[config.mk]
export PLATFORM = asap7
export DESIGN_NAME = multi_camera_stream_mux
export DESIGN_NICKNAME = d
export VERILOG_FILES = /design/src/rtl/multi_camera_stream_mux.sv
export SDC_FILE = /design/constraint.sdc
export NUM_CORES = 2
export LEC_CHECK = 0
export BUFFER_PORTS_ARGS = -buffer_cell BUFx2_ASAP7_75t_R
export CORE_UTILIZATION = 31
export CORNER = WC
export DETAILED_ROUTE_END_ITERATION = 8
export SLEW_MARGIN = 20
export SYNTH_ARGS = -nofsm -noshare
export SYNTH_HDL_FRONTEND = slang
export SYNTH_SLANG_ARGS = --single-unit
[constraint.sdc]
# times in ps, capacitances in fF
create_clock -name clk -period 1475 [get_ports clk]
set_input_delay 221.25 -clock clk [delete_from_list [all_inputs] [get_ports clk]]
set_output_delay 221.25 -clock clk [all_outputs]
set_load 2 [all_outputs]
[src/rtl/multi_camera_stream_mux.sv]
// Capture front end for NUM_CAMS byte-wide cameras: oversampled inputs, per-camera
// RGB565 assembly into small FIFOs, round-robin merge onto one tagged valid/ready stream.
module multi_camera_stream_mux #(
  parameter  int NUM_CAMS    = 4,
  parameter  int IMG_WIDTH   = 640,
  parameter  int IMG_HEIGHT  = 480,
  parameter  int FIFO_DEPTH  = 16,
  parameter  int SYNC_STAGES = 2,
  localparam int CAM_W       = (NUM_CAMS > 1) ? $clog2(NUM_CAMS) : 1
) (
  input  logic                  clk,
  input  logic                  rst,
  input  logic [NUM_CAMS-1:0]   pclk,
  input  logic [NUM_CAMS-1:0]   vsync,
  input  logic [NUM_CAMS-1:0]   href,
  input  logic [NUM_CAMS*8-1:0] data,
  output logic                  m_valid,
  input  logic                  m_ready,
  output logic [CAM_W-1:0]      m_cam,
  output logic [9:0]            m_x,
  output logic [8:0]            m_y,
  output logic [15:0]           m_pixel,
  output logic                  m_sof,
  output logic                  m_eol,
  output logic [NUM_CAMS-1:0]   frame_done,
  output logic [NUM_CAMS-1:0]   overflow,
  input  logic [NUM_CAMS-1:0]   ovf_clr
);
  // Capture FSM, one per camera
  //   state      | meaning
  //   WAIT_FRAME | idle until the synced vsync falls
  //   ACTIVE     | pairing bytes into pixels, tracking x/y

  localparam int                PW       = $clog2(FIFO_DEPTH);
  localparam logic [10:0]       X_LIM    = 11'(IMG_WIDTH);
  localparam logic [9:0]        Y_LIM    = 10'(IMG_HEIGHT);
  localparam logic [9:0]        X_LAST   = 10'(IMG_WIDTH - 1);
  localparam logic [CAM_W:0]    NCAM     = (CAM_W+1)'(NUM_CAMS);
  localparam logic [CAM_W-1:0]  LAST_CAM = CAM_W'(NUM_CAMS - 1);
  localparam logic [CAM_W-1:0]  CAM_ONE  = CAM_W'(1);
  localparam logic [PW:0]       PTR_ONE  = (PW+1)'(1);

  typedef enum logic {WAIT_FRAME = 1'b0, ACTIVE = 1'b1} cap_state_t;
  typedef struct packed {
    logic [9:0]  x;
    logic [8:0]  y;
    logic [15:0] pix;
  } beat_t;

  beat_t               head [NUM_CAMS];
  logic [NUM_CAMS-1:0] empty;
  logic [NUM_CAMS-1:0] pop;
  logic [CAM_W-1:0]    rr_q;
  logic [CAM_W-1:0]    grant;
  logic [CAM_W-1:0]    arb_idx;
  logic [CAM_W:0]      arb_sum;
  logic                any;
  logic                load;

  for (genvar c = 0; c < NUM_CAMS; c++) begin : g_cam
    logic [10:0] sync_q [SYNC_STAGES];
    logic        s_pclk, s_vsync, s_href;
    logic [7:0]  s_data;
    logic        pclk_q, vsync_q;
    logic        ev, v_rise, v_fall;

    cap_state_t  state_q, state_d;
    logic [9:0]  x_q, x_d;
    logic [8:0]  y_q, y_d;
    logic        tog_q, tog_d;
    logic [7:0]  hi_q, hi_d;
    logic        href_q, href_d;
    logic        done_q, done_d;
    logic        push_c;
    beat_t       push_beat;

    beat_t       mem [FIFO_DEPTH];
    logic [PW:0] wr_q, rd_q;
    logic        full_c, wr_en;
    logic        ovf_q;

    // pclk, vsync, href and data travel together so they stay cycle-aligned
    always_ff @(posedge clk or negedge rst) begin
      if (!rst) begin
        for (int i = 0; i < SYNC_STAGES; i++) sync_q[i] <= '0;
      end else begin
        sync_q[0] <= {pclk[c], vsync[c], href[c], data[8*c +: 8]};
        for (int i = 1; i < SYNC_STAGES; i++) sync_q[i] <= sync_q[i-1];
      end
    end

    assign {s_pclk, s_vsync, s_href, s_data} = sync_q[SYNC_STAGES-1];
    assign ev     = s_pclk & ~pclk_q;
    assign v_rise = s_vsync & ~vsync_q;
    assign v_fall = ~s_vsync & vsync_q;

    always_ff @(posedge clk or negedge rst) begin
      if (!rst) begin
        state_q <= WAIT_FRAME;
        x_q     <= '0;
        y_q     <= '0;
        tog_q   <= 1'b0;
        hi_q    <= '0;
        href_q  <= 1'b0;
        done_q  <= 1'b0;
        pclk_q  <= 1'b0;
        vsync_q <= 1'b0;
      end else begin
        state_q <= state_d;
        x_q     <= x_d;
        y_q     <= y_d;
        tog_q   <= tog_d;
        hi_q    <= hi_d;
        href_q  <= href_d;
        done_q  <= done_d;
        pclk_q  <= s_pclk;
        vsync_q <= s_vsync;
      end
    end

    always_comb begin
      state_d = state_q;
      x_d     = x_q;
      y_d     = y_q;
      tog_d   = tog_q;
      hi_d    = hi_q;
      href_d  = href_q;
      done_d  = 1'b0;
      push_c  = 1'b0;
      case (state_q)
        WAIT_FRAME: begin
          if (v_fall) begin
            state_d = ACTIVE;
            x_d     = '0;
            y_d     = '0;
            tog_d   = 1'b0;
            href_d  = 1'b0;
          end
        end
        ACTIVE: begin
          if (v_rise) begin
            state_d = WAIT_FRAME;
            done_d  = (y_q != 9'd0);
          end else if (ev) begin
            href_d = s_href;
            if (s_href) begin
              if (!tog_q) begin
                hi_d  = s_data;
                tog_d = 1'b1;
              end else begin
                tog_d  = 1'b0;
                push_c = ({1'b0, x_q} < X_LIM) && ({1'b0, y_q} < Y_LIM);
                if (x_q != 10'h3FF) x_d = x_q + 10'd1;
              end
            end else if (href_q) begin
              // line end; a pending odd byte is simply forgotten
              x_d   = '0;
              tog_d = 1'b0;
              if (y_q != 9'h1FF) y_d = y_q + 9'd1;
            end
          end
        end
        default: state_d = WAIT_FRAME;
      endcase
    end

    assign push_beat = '{x: x_q, y: y_q, pix: {hi_q, s_data}};
    assign full_c    = (wr_q[PW-1:0] == rd_q[PW-1:0]) && (wr_q[PW] != rd_q[PW]);
    // a pop in the same cycle frees the slot, so a push into a full FIFO still lands
    assign wr_en     = push_c && (!full_c || pop[c]);

    always_ff @(posedge clk) begin
      if (wr_en) mem[wr_q[PW-1:0]] <= push_beat;
    end

    always_ff @(posedge clk or negedge rst) begin
      if (!rst) begin
        wr_q  <= '0;
        rd_q  <= '0;
        ovf_q <= 1'b0;
      end else begin
        if (wr_en)  wr_q <= wr_q + PTR_ONE;
        if (pop[c]) rd_q <= rd_q + PTR_ONE;
        ovf_q <= (push_c && full_c && !pop[c]) || (ovf_q && !ovf_clr[c]);
      end
    end

    assign empty[c]      = (wr_q == rd_q);
    assign head[c]       = mem[rd_q[PW-1:0]];
    assign frame_done[c] = done_q;
    assign overflow[c]   = ovf_q;
  end

  // rr_q holds the camera the next search starts from
  always_comb begin
    any     = 1'b0;
    grant   = rr_q;
    arb_sum = '0;
    arb_idx = '0;
    for (int k = 0; k < NUM_CAMS; k++) begin
      arb_sum = {1'b0, rr_q} + (CAM_W+1)'(k);
      if (arb_sum >= NCAM) arb_sum = arb_sum - NCAM;
      arb_idx = arb_sum[CAM_W-1:0];
      if (!any && !empty[arb_idx]) begin
        any   = 1'b1;
        grant = arb_idx;
      end
    end
  end

  assign load = !m_valid || m_ready;

  always_comb begin
    pop = '0;
    if (load && any) pop[grant] = 1'b1;
  end

  always_ff @(posedge clk or negedge rst) begin
    if (!rst) begin
      m_valid <= 1'b0;
      m_cam   <= '0;
      m_x     <= '0;
      m_y     <= '0;
      m_pixel <= '0;
      m_sof   <= 1'b0;
      m_eol   <= 1'b0;
      rr_q    <= '0;
    end else if (load) begin
      m_valid <= any;
      if (any) begin
        m_cam   <= grant;
        m_x     <= head[grant].x;
        m_y     <= head[grant].y;
        m_pixel <= head[grant].pix;
        m_sof   <= (head[grant].x == 10'd0) && (head[grant].y == 9'd0);
        m_eol   <= (head[grant].x == X_LAST);
        rr_q    <= (grant == LAST_CAM) ? '0 : grant + CAM_ONE;
      end
    end
  end

endmodule
==> results.json <==
{
  "status": "finished clean",
  "worst_hold_slack_ps": 41.6,
  "vias_per_cell": 8.34,
  "synth_cell_types": 41,
  "cp-start-kind": "flop",
  "synthFlopType": "DFFHQNx1",
  "nets": 13400,
  "vdd_drop_max_v": 0.00186,
  "fin_setup_tns_ps": 0,
  "wirelength_um": 46700,
  "slowest_delay_ps": 158,
  "num_io_pins": 99,
  "clockBufferDepth": 4,
  "synth-async-reset-ratio_pct": 12.0,
  "ant_nets": 0,
  "placed_cells": 14100,
  "cp-startpoint": "g_cam[2].rd_q[2]",
  "r2r-start": "g_cam[2].rd_q[2]",
  "cts_sinks": 2546,
  "relSlewSlack_pct": 13.8,
  "arrival_ps": 1275,
  "power.density_mw_per_mm2": 3210,
  "cts_resized": 0,
  "grt_use_total_pct": 8.91,
  "cp-end-kind": "flop",
  "start_util_pct": 31.2,
  "crit_buf_inv": 2,
  "cts_root_buffer": "BUFx16f",
  "cts_made_buffers": 157,
  "grt_max_degree": 100,
  "clock_skew_ps": 23.3,
  "post-place-ws_ps": 371,
  "clock.fmax_mhz": 881,
  "final_util_pct": 32.8,
  "cap_violations": 0,
  "placed_area_mm2": 0.00177,
  "die_area_mm2": 0.00603,
  "finalSetupViolCount": 0,
  "firstDrtPassIters": 7,
  "period_needed_ps": 1134,
  "ys_seq_area_share_pct": 43.3,
  "min_period_over_period_pct": 76.9,
  "drv_slew": 0,
  "multi_input_area_um2": 858,
  "holdBufCountCts": 0,
  "synth_area_mm2": 0.00177,
  "synth_warnings": 1,
  "place_congestion": 0.577,
  "power.total_mw": 5.98,
  "dp_hpwl_um": 29100,
  "die_y_um": 77.7,
  "dr_total_vias": 121000,
  "io_buffer_count": 98,
  "rows": 279,
  "setup_ws_ps": 341,
  "clk_latency_ps": 180,
  "hold_start": "data[8]",
  "area_growth_pct": 5.12,
  "hold_violations": 0,
  "clk_pin_slew_ps": 23,
  "n_antenna_cell": 0,
  "synth_area_per_cell_um2": 0.131,
  "grt_pass1_vias": 101000,
  "drive_gt1_share_pct": 32.1,
  "crit_required_ps": 1616,
  "cts_setup_buffers": 0,
  "regArea_um2": 769,
  "path_max_fanout": 25,
  "die_w_um": 77.7,
  "p_leak_nw": 23800,
  "grt_pass1_wl_um": 66100,
  "finalInstanceArea_mm2": 0.00187,
  "synth_cells": 13600,
  "instances_no_fill": 14500,
  "drcViolationCount": 0,
  "fill_cells": 25300,
  "grt_overflow": 0,
  "crit_type": "flop to flop",
  "wire_per_inst_um": 3.23,
  "worst_pin_slew_ps": 276,
  "cts_tree": "done",
  "ys_ff_latch": 2546,
  "rsz0062_at_grt": "false",
  "drt_iter0_markers": 2233,
  "path_delay_family": "simple AND/OR/NAND/NOR gates",
  "crit_slowest_cell": "DFFASRHQNx1",
  "coreArea_mm2": 0.00569,
  "hold_path_class": "input pin to flop",
  "h-tree-depth": 4,
  "crit_chain": "XOR2x2 -> OR5x1 -> AO33x2 -> AO221x2 -> BUFx2 -> OR4x1 -> AO211x2 -> OR4x1 -> BUFx2 -> AND2x2 -> AOI21x1"
}
[path summary, 6_finish.rpt]
path	endpoint	slack, ps	cells past startpoint
max reg2reg	g_cam[1].mem[13][5]	341	11
max	g_cam[1].mem[13][5]	341	11
min in group asynchronous	g_cam[2].sync_q[18]	60	1
max in group asynchronous	g_cam[0].push_beat[4]	1094	3
min reg2reg	g_cam[0].push_beat[7]	53	1
min	g_cam[1].sync_q[11]	42	1
[placed cells by master, fill, tap and decap left out, types with 53 or more instances in the layout]
master,n
AOI21x1,1858
AO21x1,117
AND2x2,1621
INVx1,1220
OR3x1,652
TIEHIx1,306
NAND2x1,1661
DFFASRHQNx1,306
BUFx24,152
AND3x1,600
BUFx2,358
OA211x2,1078
OAI21x1,69
DFFHQNx1,2240
BUFx5,53
BUFx4f,66
OA21x2,572
[power breakdown]
part | switching, mW | total [mW] | leakage (nW) | internal, mW
Sequential | 0.162 | 2.11 | 7890 | 1.94
Combinational | 1.22 | 2.26 | 14000 | 1.02
Clock | 0.624 | 1.61 | 1910 | 0.987
Total | 2.01 | 5.98 | 23800 | 3.95
[cell type report]
cell class	instances	share of cell area, %
Clock inverter	42	0.460
Tap cell	979	1.53
Clock buffer	246	4.39
Multi-Input combinational cell	8557	46.0
Timing Repair Buffer	541	2.74
Tie cell	306	0.717
Sequential cell	2546	41.2
Inverter	1235	2.92
[registers in the layout (all words and copies together), names as in the netlist, 9 cells and up]
signal           flops
g_cam.sync_q        44
g_cam.y_q           36
g_cam.rd_q          20
m_y                  9
m_x                 10
m_pixel             16
g_cam.x_q           40
g_cam.hi_q          32
g_cam.push_beat     32
g_cam.wr_q          20
g_cam.mem         2240
[metal layers]
metal  global-route usage, %  share of wire [%]  vias to the layer above  wire length, µm
M7                         0                  0                        -                0
M6                         0              0.043                        2               20
M5                      1.14                1.8                       12              858
M4                      2.24                 10                      486             4710
M3                      18.0                 48                     6314            22300
M2                      21.9                 40                    69600            18800
M1                         -                  -                    44100                -
[Yosys cell counts, types with 91 or more instances]
library cell / n / share of area, %
OA211x2: 1078 / 7.1
AND2x2: 1621 / 8.0
OA21x2: 572 / 3.3
BUFx2: 1097 / 4.5
AND3x1: 600 / 3.0
AOI21x1: 1858 / 12
DFFASRHQNx1: 306 / 6.5
DFFHQNx1: 2240 / 37
AO21x1: 117 / 0.58
NAND2x1: 1661 / 8.2
BUFx3: 91 / 0.45
OR3x1: 652 / 3.2
INVx1: 1235 / 3.0
[kinds of logic after synthesis]
kind of cell	count (synthesis)	synth area share [%]
buffers and inverters	2462	8.29
XOR/XNOR	78	0.705
AO/OA/AOI/OAI	3790	24.4
AND/OR/NAND/NOR	4685	23.2
other	1	0.00246
flip-flops	2546	43.3
adder cells (fa/ha/maj)	4	0.0296
Power figures use the tool's default switching activity.
